### src/rtl/data_mem_arbiter.sv
// Round-robin arbiter and sequencer that shares one single-port data memory between
// two masters: one ACCESS cycle per grant, then a one-cycle registered ack in RESP.
module data_mem_arbiter #(
  parameter int MEM_AW = 8,
  parameter int CNT_W  = 16
) (
  input  logic             clk,
  input  logic             reset,

  input  logic             m0_req,
  input  logic             m0_we,
  input  logic [31:0]      m0_addr,
  input  logic [31:0]      m0_wdata,
  output logic             m0_ack,
  output logic             m0_err,
  output logic [31:0]      m0_rdata,

  input  logic             m1_req,
  input  logic             m1_we,
  input  logic [31:0]      m1_addr,
  input  logic [31:0]      m1_wdata,
  output logic             m1_ack,
  output logic             m1_err,
  output logic [31:0]      m1_rdata,

  output logic             mem_read,
  output logic             mem_write,
  output logic [31:0]      mem_addr,
  output logic [31:0]      mem_wdata,
  input  logic [31:0]      mem_rdata,

  output logic [CNT_W-1:0] conflict_cnt
);

  typedef enum logic [1:0] {IDLE, ACCESS, RESP} state_t;

  state_t      state;
  logic        last_grant;
  logic        grant_id;
  logic        lat_we;
  logic [31:0] lat_addr;
  logic [31:0] lat_wdata;

  logic        arb_slot;
  logic        elig0;
  logic        elig1;
  logic        tie;
  logic        win_valid;
  logic        win_id;
  logic        in_range;
  logic [31:0] access_rdata;

  // The port being acked in RESP still holds its request, so it is masked out.
  always_comb begin
    arb_slot     = (state == IDLE) || (state == RESP);
    elig0        = arb_slot && m0_req && !(state == RESP && grant_id == 1'b0);
    elig1        = arb_slot && m1_req && !(state == RESP && grant_id == 1'b1);
    tie          = elig0 && elig1;
    win_valid    = elig0 || elig1;
    win_id       = tie ? ~last_grant : elig1;
    in_range     = (lat_addr >> MEM_AW) == 32'd0;
    access_rdata = (in_range && !lat_we) ? mem_rdata : 32'd0;
  end

  // NOTE: every signal driven here gets a default first, so no path can infer a latch.
  always_comb begin
    mem_read  = 1'b0;
    mem_write = 1'b0;
    mem_addr  = 32'd0;
    mem_wdata = 32'd0;
    if (state == ACCESS) begin
      mem_addr  = lat_addr;
      mem_wdata = lat_wdata;
      mem_read  = in_range && !lat_we;
      // A write caught by reset in its ACCESS cycle must never reach the memory.
      mem_write = in_range && lat_we && !reset;
    end
  end

  // NOTE: sequential state uses non-blocking assignments so every register sees pre-edge values.
  always_ff @(posedge clk) begin
    if (reset) begin
      state        <= IDLE;
      last_grant   <= 1'b1;
      grant_id     <= 1'b0;
      lat_we       <= 1'b0;
      lat_addr     <= 32'd0;
      lat_wdata    <= 32'd0;
      conflict_cnt <= '0;
      m0_ack       <= 1'b0;
      m0_err       <= 1'b0;
      m0_rdata     <= 32'd0;
      m1_ack       <= 1'b0;
      m1_err       <= 1'b0;
      m1_rdata     <= 32'd0;
    end else begin
      m0_ack <= 1'b0;
      m1_ack <= 1'b0;
      unique case (state)
        IDLE, RESP: begin
          if (win_valid) begin
            grant_id   <= win_id;
            last_grant <= win_id;
            lat_we     <= win_id ? m1_we    : m0_we;
            lat_addr   <= win_id ? m1_addr  : m0_addr;
            lat_wdata  <= win_id ? m1_wdata : m0_wdata;
            if (tie && conflict_cnt != '1) conflict_cnt <= conflict_cnt + 1'b1;
            state <= ACCESS;
          end else begin
            state <= IDLE;
          end
        end
        ACCESS: begin
          if (grant_id == 1'b0) begin
            m0_ack   <= 1'b1;
            m0_err   <= !in_range;
            m0_rdata <= access_rdata;
          end else begin
            m1_ack   <= 1'b1;
            m1_err   <= !in_range;
            m1_rdata <= access_rdata;
          end
          state <= RESP;
        end
        default: state <= IDLE;
      endcase
    end
  end

endmodule

### config.mk
export PLATFORM = ihp-sg13g2
export DESIGN_NAME = data_mem_arbiter
export DESIGN_NICKNAME = d
export VERILOG_FILES = /design/src/rtl/data_mem_arbiter.sv
export SDC_FILE = /design/constraint.sdc
export NUM_CORES = 1
export LEC_CHECK = 0
export BUFFER_PORTS_ARGS = -buffer_cell sg13g2_buf_2
export CAP_MARGIN = 20
export CORE_MARGIN = 24
export CORE_UTILIZATION = 47
export DETAILED_ROUTE_END_ITERATION = 8
export PLACE_DENSITY = 0.78
export REMOVE_ABC_BUFFERS = 1
export SLEW_MARGIN = 20
export SYNTH_ARGS = -nofsm -noshare
export SYNTH_HDL_FRONTEND = slang
export SYNTH_SLANG_ARGS = --single-unit
export TNS_END_PERCENT = 50
### constraint.sdc
create_clock -name clk -period 1.1 [get_ports clk]
set_input_delay 0.11 -clock clk [delete_from_list [all_inputs] [get_ports clk]]
set_output_delay 0.11 -clock clk [all_outputs]
set_load 0.01 [all_outputs]
==> results of run 1 <==
-- cell usage in the layout, fill, tap and decap left out, types with 2 or more instances in the layout --
master,Yosys,routed
a21oi_1,73,73
buf_4,15,18
nor2b_2,2,2
tiehi,1,153
buf_16,0,47
o21ai_1,8,8
buf_8,18,85
dfrbpq_2,0,9
and4_2,0,2
nor3_1,5,4
mux2_1,8,8
nor4_2,4,8
buf_2,31,354
nor2_2,0,65
nor2_1,81,16
nand2_1,137,120
nand2b_1,3,3
nor4_1,7,3
nor2b_1,41,41
dfrbpq_1,153,144
or3_2,3,3
dlygate4sd3_1,0,87
nand2_2,0,17
nand3b_1,2,2
a221oi_1,131,131
nor3_2,2,3
nand3_1,9,9
inv_1,72,78
and3_1,4,4
and2_1,3,2
nand4_1,70,70
and4_1,5,3
buf_1,53,131
-- power by group through the flow --
stage                     sequential (mW)  combinational, mW  clock [mW]
after detailed placement             8.03               1.90           0
final                                7.99               2.96        6.33
after global routing                 8.01               3.12        6.61
after global placement               8.02               1.87           0
after CTS                            7.97               2.42        6.31
after floorplan                      8.03              0.776           0
-- state kept, by name, indices dropped and copies added (netlist names) --
register	count
lat_addr	32
lat_wdata	32
m0_rdata	32
m1_rdata	32
conflict_cnt	16
state	2
grant_id	1
last_grant	1
lat_we	1
m0_ack	1
m0_err	1
m1_ack	1
m1_err	1
-- metrics by stage --
stage	util, %	cell area, µm²	setup TNS, ns
after floorplan	-	15100	-264.71
after global placement	63.5	20400	-14.07
after detailed placement	63.5	20400	-18.68
after CTS	76.2	24400	-26.02
after global routing	79.6	25500	-45.91
final	79.6	25500	-30.46
-- area by class of cell --
| cell class | instances | area (µm²) |
|---|---|---|
| Tie cell | 153 | 1110 |
| Multi-Input combinational cell | 601 | 6480 |
| Inverter | 72 | 397 |
| Timing Repair Buffer | 673 | 8480 |
| Sequential cell | 153 | 7510 |
| Clock inverter | 7 | 38.1 |
| Fill cell | 1083 | 6540 |
| Clock buffer | 49 | 1500 |
-- routing by layer --
metal   share of wire, %  vias up  global-route usage, %
Metal3                39      785                   19.0
Metal5             0.052        -                      0
Metal1                 -     4896                      -
Metal2                48     5010                   33.7
Metal4                12       10                   2.31
-- Yosys cell counts, types with 15 or more instances --
cell,count
buf_1,53
nand2_1,137
nor2b_1,41
buf_2,31
dfrbpq_1,153
buf_8,18
a221oi_1,131
a21oi_1,73
inv_1,72
nor2_1,81
nand4_1,70
buf_4,15
-- critical path, stage by stage, from the launching register on --
cell and delay (ns):
dfrbpq_1 0.18, nor4_2 0.17, and4_2 0.25, buf_8 0.09, and2_2 0.11, and3_1 0.12
buf_2 0.09
-- worst paths after layout --
check | endpoint | start | slack (ns)
max | mem_write | lat_addr[31]$_SDFFE_PP0P_ | -0.38
min | m0_rdata[22]$_SDFFE_PP0P_ | mem_rdata[22] | 0.02
max reg2reg | lat_addr[7]$_SDFFE_PP0P_ | state[0]$_SDFF_PP0_ | -0.25
min reg2reg | m0_rdata[3]$_SDFFE_PP0P_ | m0_rdata[3]$_SDFFE_PP0P_ | 0.29
-- what timing repair did --
action / 4_1_cts / 5_1_grt
setup endpoints to repair: 208 / 215
setup buffers: 20 / 32
gates resized for setup: 152 / 112
hold buffers: 84 / 3
gates cloned: 0 / 0
pin swaps: 51 / 79
endpoints found under the hold margin: 73 / 3
-- logic make-up after synthesis --
kind of cell | Yosys count | share of synthesized area [%]
other | 1 | 0.0473
AO/OA/AOI/OAI | 213 | 17.3
multiplexers | 8 | 0.947
flip-flops | 153 | 48.9
AND/OR/NAND/NOR | 380 | 21.7
buffers and inverters | 189 | 11.1
==> metrics.yaml, run 1 <==
die-area_um2: 52300
grt.total_usage_pct: 13.3
critPathCaptureType: "output port"
layout_setup_ws_ns: -0.381
dr_wl_metal4_mm: 7.00
start_util_pct: 47.8
cts_tree: "built"
num_tap_cells: 0
period_minus_slack_ns: 1.48
wl_metal2_mm: 27.7
die_h_um: 229
crit_type: "flip-flop to output port"
die_x_um: 229
fmax_ghz: 0.675
path_clk_slew_ns: 0.03
rr_worst_depth: 9
skew_ns: 0.0112
grt_setup_unrepaired: "yes"
wl_mm: 57.2
viasPerCell: 6.27
clock_sinks: 153
antenna_found_initial: 0
swShare_pct: 20.5
setup_viol_count_final: 209
synth-main-ff-cell: "dfrbpq_1"
fanout_violations: 1
yosysTopAreaCell: "dfrbpq_1"
p_seq_share_pct: 46.3
synthCells: 944
core-area_um2: 32100
p_int_mw: 13.7
syn_to_final_growth_pct: 66.5
cts_max_level: 5
synthTopCellsByArea: "dfrbpq_1, a221oi_1, nand2_1"
period_share_pct: 135
metal3_length_mm: 22.4
worst_hold_slack_ns: 0.0199
ys_seq_elements: 153
crit_arrival_ns: 1.37
drive_above_1_share_pct: 36.1
grt_pass1_wl_mm: 78.0
post-place-cells: 1521
clockPowerShare_pct: 36.6
postRouteAntennaNets: 0
std_cell_rows: 47
vias: 10700
ys_warn_count: 1
drtPass1Iterations: 5
required_ns: 0.99
pre_cts_ws_ns: -0.254
hpwl_mm: 37.3
grt_max_degree: 17
power_mw: 17.3
p_leak_nw: 703
slew-limit-headroom_pct: 87.8
fin_nets: 1869
violations: "max-fanout violations, negative setup slack"
switchingPower_mw: 3.54
vdd_drop_max_uv: 14400
fin_cells: 1708
tightestPinTransition_ns: 0.306
power.density_nw_per_um2: 677
min_path_cells: 4
cts_buffers: 49
n_antenna_cell: 0
crit_path_start_kind: "flip-flop"
grt_pass1_vias: 10100
status: "finished, violations left"
io_buffers: 315
worst-path-max-fanout: 3
hold_viol: 0
min-delay-path-class: "input port to flip-flop"
gp_congestion: 0.592
slew_violations: 0
drt_iter0_drc: 1185
avgSynthCellArea_um2: 16.2
cap_violations: 0
clkLatencyLatePin_ns: 0.37
netlist_area_um2: 15300
cts_buffer_depth: 3
drcViolationCount: 0
gr-total-overflow: 0
pwr-share-comb_pct: 17.1
ios: 316
synth_top_area_share_pct: 48.9
drt-wirelength-per-cell_um: 33.5
clockRootBuffer: "buf_8"
synth.distinct_cells: 29
ys_seq_area_share_pct: 48.9
(Power assumes the default switching activity.)
==> inputs of run 2 (changes only) <==
==> constraint.sdc (replaced) <==
create_clock -name clk -period 1.1 [get_ports clk]
set_input_delay 0.165 -clock clk [delete_from_list [all_inputs] [get_ports clk]]
set_output_delay 0.165 -clock clk [all_outputs]
set_load 0.01 [all_outputs]
==> run 2 against run 1 <==
  * The run still ends with max-fanout violations, negative setup slack unresolved
  * Largest power group unchanged
  * Register-to-register slack got worse by 0.08 ns
  * Clock skew fell by 0.0020 ns
  * Via count fell by 3.7%
  * First-iteration DRC count fell by 4.1%
  * Flip-flop and latch count did not move
  * Die area did not move
  * Wire length fell by 6.8%
  * Clock-buffer cell count did not move
  * Cell count fell by 1.3%
  * Clock power barely moved
  * Critical path depth did not move
  * Largest cell class unchanged
==> metrics.yaml, run 2 (same netlist as run 1, synthesis figures left out) <==
status: "finished, violations left"
violations: "max-fanout violations, negative setup slack"
gp_congestion: 0.593  # +0.29%
postPlaceCellArea_um2: 20600  # +1.0%
gr-total-overflow: 0  # unchanged
hold_end: "lat_wdata[17]$_SDFFE_PP0P_"
clockRootBuffer: "buf_8"
std_cell_rows: 47  # unchanged
min-delay-start: "m1_wdata[17]"
drive_above_1_share_pct: 37.2  # +1.1 points
layout_setup_ws_ns: -0.392  # -0.0109 ns
num_tap_cells: 0  # unchanged
slew-limit-headroom_pct: 90.8  # +3.0 points
worst-path-max-fanout: 3  # unchanged
tightestPinTransition_ns: 0.231  # -0.0754 ns
crit_type: "flip-flop to output port"
core-area_um2: 32100  # unchanged
critPathBufInv: 2  # unchanged
p_leak_nw: 716  # +1.8%
die_h_um: 229  # unchanged
syn_to_final_growth_pct: 61.4
n_antenna_cell: 0  # unchanged
die_x_um: 229  # unchanged
hold_viol: 0  # unchanged
skew_ns: 0.00922  # -0.00196 ns
ios: 316  # unchanged
crit_family: "simple AND/OR/NAND/NOR gates"
layout_common_cells: "buf_2, tiehi, dfrbpq_1, nand2_1, a221oi_1"
n_fill_cell: 1219  # +13%
vdd_drop_max_uv: 9570  # -34%
period_minus_slack_ns: 1.49  # +0.0109 ns
crit_arrival_ns: 1.33  # -0.04 ns
grt_max_degree: 17  # unchanged
fmax_ghz: 0.670  # -0.73%
worstPathCellList: "nor4_2 -> and4_1 -> buf_8 -> and2_1 -> and3_1 -> buf_2"
path_clk_slew_ns: 0.03  # about the same
cap_violations: 0  # unchanged
required_ns: 0.94  # -0.05 ns
min_path_cells: 3  # -1
postRouteAntennaNets: 0  # unchanged
rr_worst_depth: 10  # +1
viasPerCell: 6.11  # -2.5%
r2r-end: "m0_rdata[26]$_SDFFE_PP0P_"
fin_nets: 1847  # -1.2%
slowest_delay_ns: 0.20  # -0.05 ns
clock_sinks: 153  # unchanged
hpwl_mm: 37.6  # +0.85%
fanout_violations: 1  # unchanged
start_util_pct: 47.8  # unchanged
cts_buffer_depth: 3  # unchanged
wl_mm: 53.3  # -6.8%
cts_max_level: 5  # unchanged
die-area_um2: 52300  # unchanged
grt_setup_unrepaired: "yes"
post-route-util_pct: 77.2  # -2.4 points
setup_viol_count_final: 204  # -2.4%
grt.total_usage_pct: 13.1  # -0.15 points
drt_iter0_drc: 1137  # -4.1%
power.density_nw_per_um2: 686  # +1.3%
cts_buffers: 49  # unchanged
vias: 10300  # -3.7%
slew_violations: 0  # unchanged
crit_path_start_kind: "flip-flop"
reg2reg_slack_ns: -0.33  # -0.08 ns
grt_pass1_wl_mm: 77.8  # -0.31%
drcViolationCount: 0  # unchanged
io_buffers: 315  # unchanged
cts_tree: "built"
final_area_um2: 24700  # -3.0%
clkLatencyLatePin_ns: 0.37  # about the same
period_share_pct: 136  # +0.99 points
worst_hold_slack_ns: 0.00648  # -0.0134 ns
grt_pass1_vias: 10100  # -0.35%
layout_commonest_cell: "buf_2"
min-delay-path-class: "input port to flip-flop"
r2r_start: "lat_addr[31]$_SDFFE_PP0P_"
cp_slowest_cell: "and4_1"
antenna_found_initial: 0  # unchanged
tns_ns: -35.93  # -5.47 ns
drt-wirelength-per-cell_um: 31.6  # -5.6%
critPathCaptureType: "output port"
drtPass1Iterations: 5  # unchanged
[run 2: changes by cell type in the layout (fill, tap and decap cells not counted), moves of 6 or more]
cell	previous run	this run
buf_16	47	34
a21oi_1	73	67
buf_8	85	91
dlygate4sd3_1	87	56
nand2_2	17	3
buf_1	131	120
nand2_1	120	134
a21oi_2	1	7
buf_2	354	377
[run 2: worst register-to-register path, stage delays in order (launching register included)]
cell      delay (ns)
dfrbpq_2        0.19
nor4_2          0.15
and4_1          0.20
buf_8           0.08
buf_1           0.08
buf_8           0.09
buf_16          0.07
buf_16          0.07
buf_8           0.07
nand4_1         0.14
a21oi_1         0.14
[run 2: final cells by class]
cell class / instances / area, µm² / area share, %
Multi-Input combinational cell: 601 / 6480 / 26.2
Timing Repair Buffer: 651 / 7710 / 31.2
Clock buffer: 49 / 1500 / 6.08
Clock inverter: 7 / 38.1 / 0.154
Sequential cell: 153 / 7500 / 30.3
Tie cell: 153 / 1110 / 4.49
Inverter: 72 / 397 / 1.61
[run 2: through the flow]
step,instances,worst slack (ns),power [mW]
6_report,1686,-0.392,17.0
2_1_floorplan,979,-2.04,8.80
3_5_place_dp,1539,-0.432,9.97
4_1_cts,1680,-0.404,16.7
5_1_grt,1686,-0.483,17.4
3_3_place_gp,1536,-0.143,9.93
[run 2: metal layers]
metal	GRT usage [%]	routed length, µm	share of wire (%)
Metal4	1.35	4490	8.4
Metal2	34.0	27100	51
Metal3	19.0	21600	41
Metal5	0	67	0.13
[run 2: how the worst max path moves through the flow]
stage,startpoint,end,cells past startpoint
floorplan,state[1]$_SDFF_PP0_,m0_rdata[12]$_SDFFE_PP0P_,4
global placement,lat_addr[31]$_SDFFE_PP0P_,m0_rdata[22]$_SDFFE_PP0P_,6
detailed placement,lat_addr[31]$_SDFFE_PP0P_,m1_rdata[5]$_SDFFE_PP0P_,8
CTS,lat_addr[25]$_SDFFE_PP0P_,mem_write,6
global route,lat_addr[31]$_SDFFE_PP0P_,mem_read,6
finish,lat_addr[31]$_SDFFE_PP0P_,mem_write,6
[run 2: repair_timing]
action,4_1_cts,5_1_grt
hold buffers,56,0
setup buffers,31,9
hold endpoints to repair,56,0
pin swaps,108,72
resized for setup,182,39
cloned,0,0
setup endpoints to repair,194,215
[run 2: power breakdown]
group          switching (mW)  internal (mW)
Combinational            1.34           1.31
Sequential             0.0832           7.89
Clock                    2.01           4.33
==> inputs of run 3 (changes only) <==
Settings changed: ABC_AREA set to 1, CORE_UTILIZATION 47 to 51, CTS_CLUSTER_DIAMETER set to 60, PLACE_DENSITY 0.78 to 0.83.
Clock period 1.1 ns to 1.7 ns, I/O delays scaled along.
==> run 3 against run 2 <==
  * The flow finishes with violations (max-fanout violations)
  * Total power fell by 39%
  * Global-route usage decreased by 1.8 points
  * Non-clock buffer count shrank 199
  * Sequential share of layout area grew 7.0 points
  * Clock skew fell by 0.00054 ns
  * Core utilization down 0.35 points
  * Worst hold slack better by 0.047 ns
  * Critical endpoint is now conflict_cnt[11]$_SDFFE_PP0P_
==> metrics.yaml, run 3 <==
status: "finished, violations left"
violations: "max-fanout violations"
num_tap_cells: 0  # unchanged
fin_nets: 1663  # -10%
worst-path-max-fanout: 5  # +2
grt_pass1_wl_mm: 58.2  # -25%
die-area_um2: 45300  # -13%
synthCells: 908  # -3.8%
drive_above_1_share_pct: 28.7  # -8.5 points
wl_metal2_mm: 20.1  # -26%
n_fill_cell: 1113  # -8.7%
fanout_violations: 1  # unchanged
viasPerCell: 5.30  # -13%
drt_iter0_drc: 532  # -53%
crit_path_start_kind: "flip-flop"
fmax_ghz: 0.600
clockRootBuffer: "buf_8"
ys_warn_count: 1  # unchanged
ctsHoldBuffers: 0  # -100%
gr-total-overflow: 0  # unchanged
drcViolationCount: 0  # unchanged
min-delay-path-class: "input port to flip-flop"
grt_setup_unrepaired: "yes"
synth_most_common_cell: "o21ai_1"
setup_viol_count_final: 0  # -100%
ios: 316  # unchanged
critPathCaptureType: "flip-flop"
period_minus_slack_ns: 1.67
required_ns: 1.94  # +1.00 ns
die_x_um: 213  # -6.9%
hold_viol: 0  # unchanged
slew-limit-headroom_pct: 86.2  # -4.6 points
drtPass1Iterations: 5  # unchanged
netlist_area_um2: 13800  # -9.7%
cap_violations: 0  # unchanged
io_buffers: 315  # unchanged
grt_max_degree: 17  # unchanged
avgSynthCellArea_um2: 15.2  # -6.1%
synth.distinct_cells: 27  # -6.9%
tightestPinTransition_ns: 0.346  # +0.115 ns
period_share_pct: 98.0
synth_top_area_share_pct: 54.1  # +5.2 points
regArea_um2: 7500  # about the same
die_h_um: 213  # -6.9%
yosysTopAreaCell: "dfrbpq_1"
ys_seq_elements: 153  # unchanged
syn_to_final_growth_pct: 45.0
cts_tree: "built"
drt-wirelength-per-cell_um: 26.3  # -17%
hpwl_mm: 31.3  # -17%
layout_setup_ws_ns: 0.0339  # +0.426 ns
skew_ns: 0.00868  # -0.000543 ns
tns_ns: 0  # +35.93 ns
synth_commonest_cells: "o21ai_1, dfrbpq_1, nor2_1"
cts_buffer_depth: 3  # unchanged
p_seq_share_pct: 50.9  # +3.9 points
layout_common_cells: "buf_2, o21ai_1, tiehi, dfrbpq_1, buf_1"
postRouteAntennaNets: 0  # unchanged
pre_cts_ws_ns: -0.0440  # +0.388 ns
clockPowerShare_pct: 38.5  # +1.1 points
ys_seq_area_share_pct: 54.1  # +5.2 points
clock_sinks: 153  # unchanged
std_cell_rows: 42  # -11%
vdd_drop_max_uv: 5460  # -43%
p_leak_nw: 535  # -25%
swShare_pct: 18.5  # -1.7 points
gp_congestion: 0.611  # +3.0%
p_int_mw: 8.50  # -37%
crit_type: "flip-flop to flip-flop"
wl_mm: 39.6  # -26%
start_util_pct: 53.0  # +5.2 points
power.density_nw_per_um2: 519  # -24%
n_antenna_cell: 0  # unchanged
core-area_um2: 26100  # -18%
clkLatencyLatePin_ns: 0.37  # about the same
dr_wl_metal4_mm: 1.29  # -71%
path_clk_slew_ns: 0.03  # about the same
vias: 7965  # -23%
switchingPower_mw: 1.93  # -44%
grt.total_usage_pct: 11.3  # -1.8 points
layout_commonest_cell: "buf_2"
grt_pass1_vias: 8205  # -19%
antenna_found_initial: 0  # unchanged
cts_buffers: 49  # unchanged
synth-main-ff-cell: "dfrbpq_1"
crit_arrival_ns: 1.90  # +0.57 ns
slew_violations: 0  # unchanged
synthTopCellsByArea: "dfrbpq_1, o21ai_1, nor2_1"
metal3_length_mm: 18.2  # -16%
multi_input_area_um2: 5410  # -16%
cts_max_level: 5  # unchanged
pwr-share-comb_pct: 10.5  # -5.1 points
## run 3: cell types whose count changed after synthesis, moves of 11 or more
cell / delta
a21oi_1: -20
buf_8: -16
buf_2: -30
xnor2_1: +11
and2_1: +62
a22oi_1: +22
nand4_1: -66
buf_4: -14
o21ai_1: +170
nor2b_1: +25
a221oi_1: -131
nand2_1: -57
## run 3: timing repair
| item | 4_1_cts | 5_1_grt |
|---|---|---|
| setup buffers | 6 | 7 |
| resized for setup | 5 | 25 |
| pin swaps | 1 | 10 |
| endpoints found under the setup margin | 19 | 47 |
## run 3: final cells by class
type                    count  share of cell area, %
clock buffers              49                   7.49
clock inverters             7                  0.190
inverters                  83                   2.33
multi-input cells         605                   27.0
flip-flops and latches    153                   37.4
tie cells                 153                   5.53
repair buffers            452                   20.1
## run 3: layer usage
| layer | up-vias | track usage (%) | part of all wire [%] |
|---|---|---|---|
| Metal1 | 4113 | - | - |
| Metal2 | 3625 | 27.6 | 51 |
| Metal3 | 227 | 18.4 | 46 |
| Metal4 | 0 | 0.165 | 3.3 |
| Metal5 | - | 0 | 0 |
## run 3: power by group through the flow
| stage | logic (mW) | registers (mW) | clock network [mW] |
|---|---|---|---|
| 3_3_place_gp | 1.03 | 5.33 | 0 |
| 6_report | 1.10 | 5.31 | 4.02 |
| 3_5_place_dp | 1.05 | 5.34 | 0 |
| 4_1_cts | 1.08 | 5.31 | 4.05 |
| 2_1_floorplan | 0.541 | 5.35 | 0 |
| 5_1_grt | 1.21 | 5.33 | 4.21 |
## run 3: cell families (layout without fill, tap and decap cells)
kind of cell,after synthesis,in the layout,share of synthesized area [%]
AND/OR/NAND/NOR,340,340,20.6
AO/OA/AOI/OAI,254,254,17.0
flip-flops,153,153,54.1
buffers and inverters,149,591,7.13
XOR/XNOR,11,11,1.15
other,1,153,0.0524
## run 3: through the flow
step	util (%)	cell area [µm²]	power, mW	instances	hold slack (ns)
3_5_place_dp	70.1	18300	6.40	1434	0.295
3_3_place_gp	70.0	18300	6.36	1430	0.291
6_report	76.8	20100	10.4	1502	0.0533
5_1_grt	76.8	20100	10.7	1502	0.0455
4_1_cts	76.3	20000	10.4	1496	0.0420
2_1_floorplan	-	14400	5.89	994	0.274
## run 3: worst max-delay path, stage by stage, from the launching register on
cell      delay, ns
dfrbpq_2       0.19
nand2_2        0.06
nor3_2         0.14
nand4_1        0.17
nor3_2         0.14
nand4_1        0.16
nor3_2         0.13
nand3_1        0.15
nand2_2        0.13
buf_2          0.13
nand2_1        0.06
a21oi_1        0.07
## run 3: worst paths after layout
path                                                   start                             to  slack (ns)  depth (start not counted)
worst max-delay path            conflict_cnt[0]$_SDFFE_PP0P_  conflict_cnt[11]$_SDFFE_PP0P_        0.03                         11
worst min-delay path                                   reset          grant_id$_SDFFE_PP0P_        0.05                          2
worst max register to register  conflict_cnt[0]$_SDFFE_PP0P_  conflict_cnt[11]$_SDFFE_PP0P_        0.03                         11
worst min register to register     lat_wdata[6]$_SDFFE_PP0P_      lat_wdata[6]$_SDFFE_PP0P_        0.30                          2
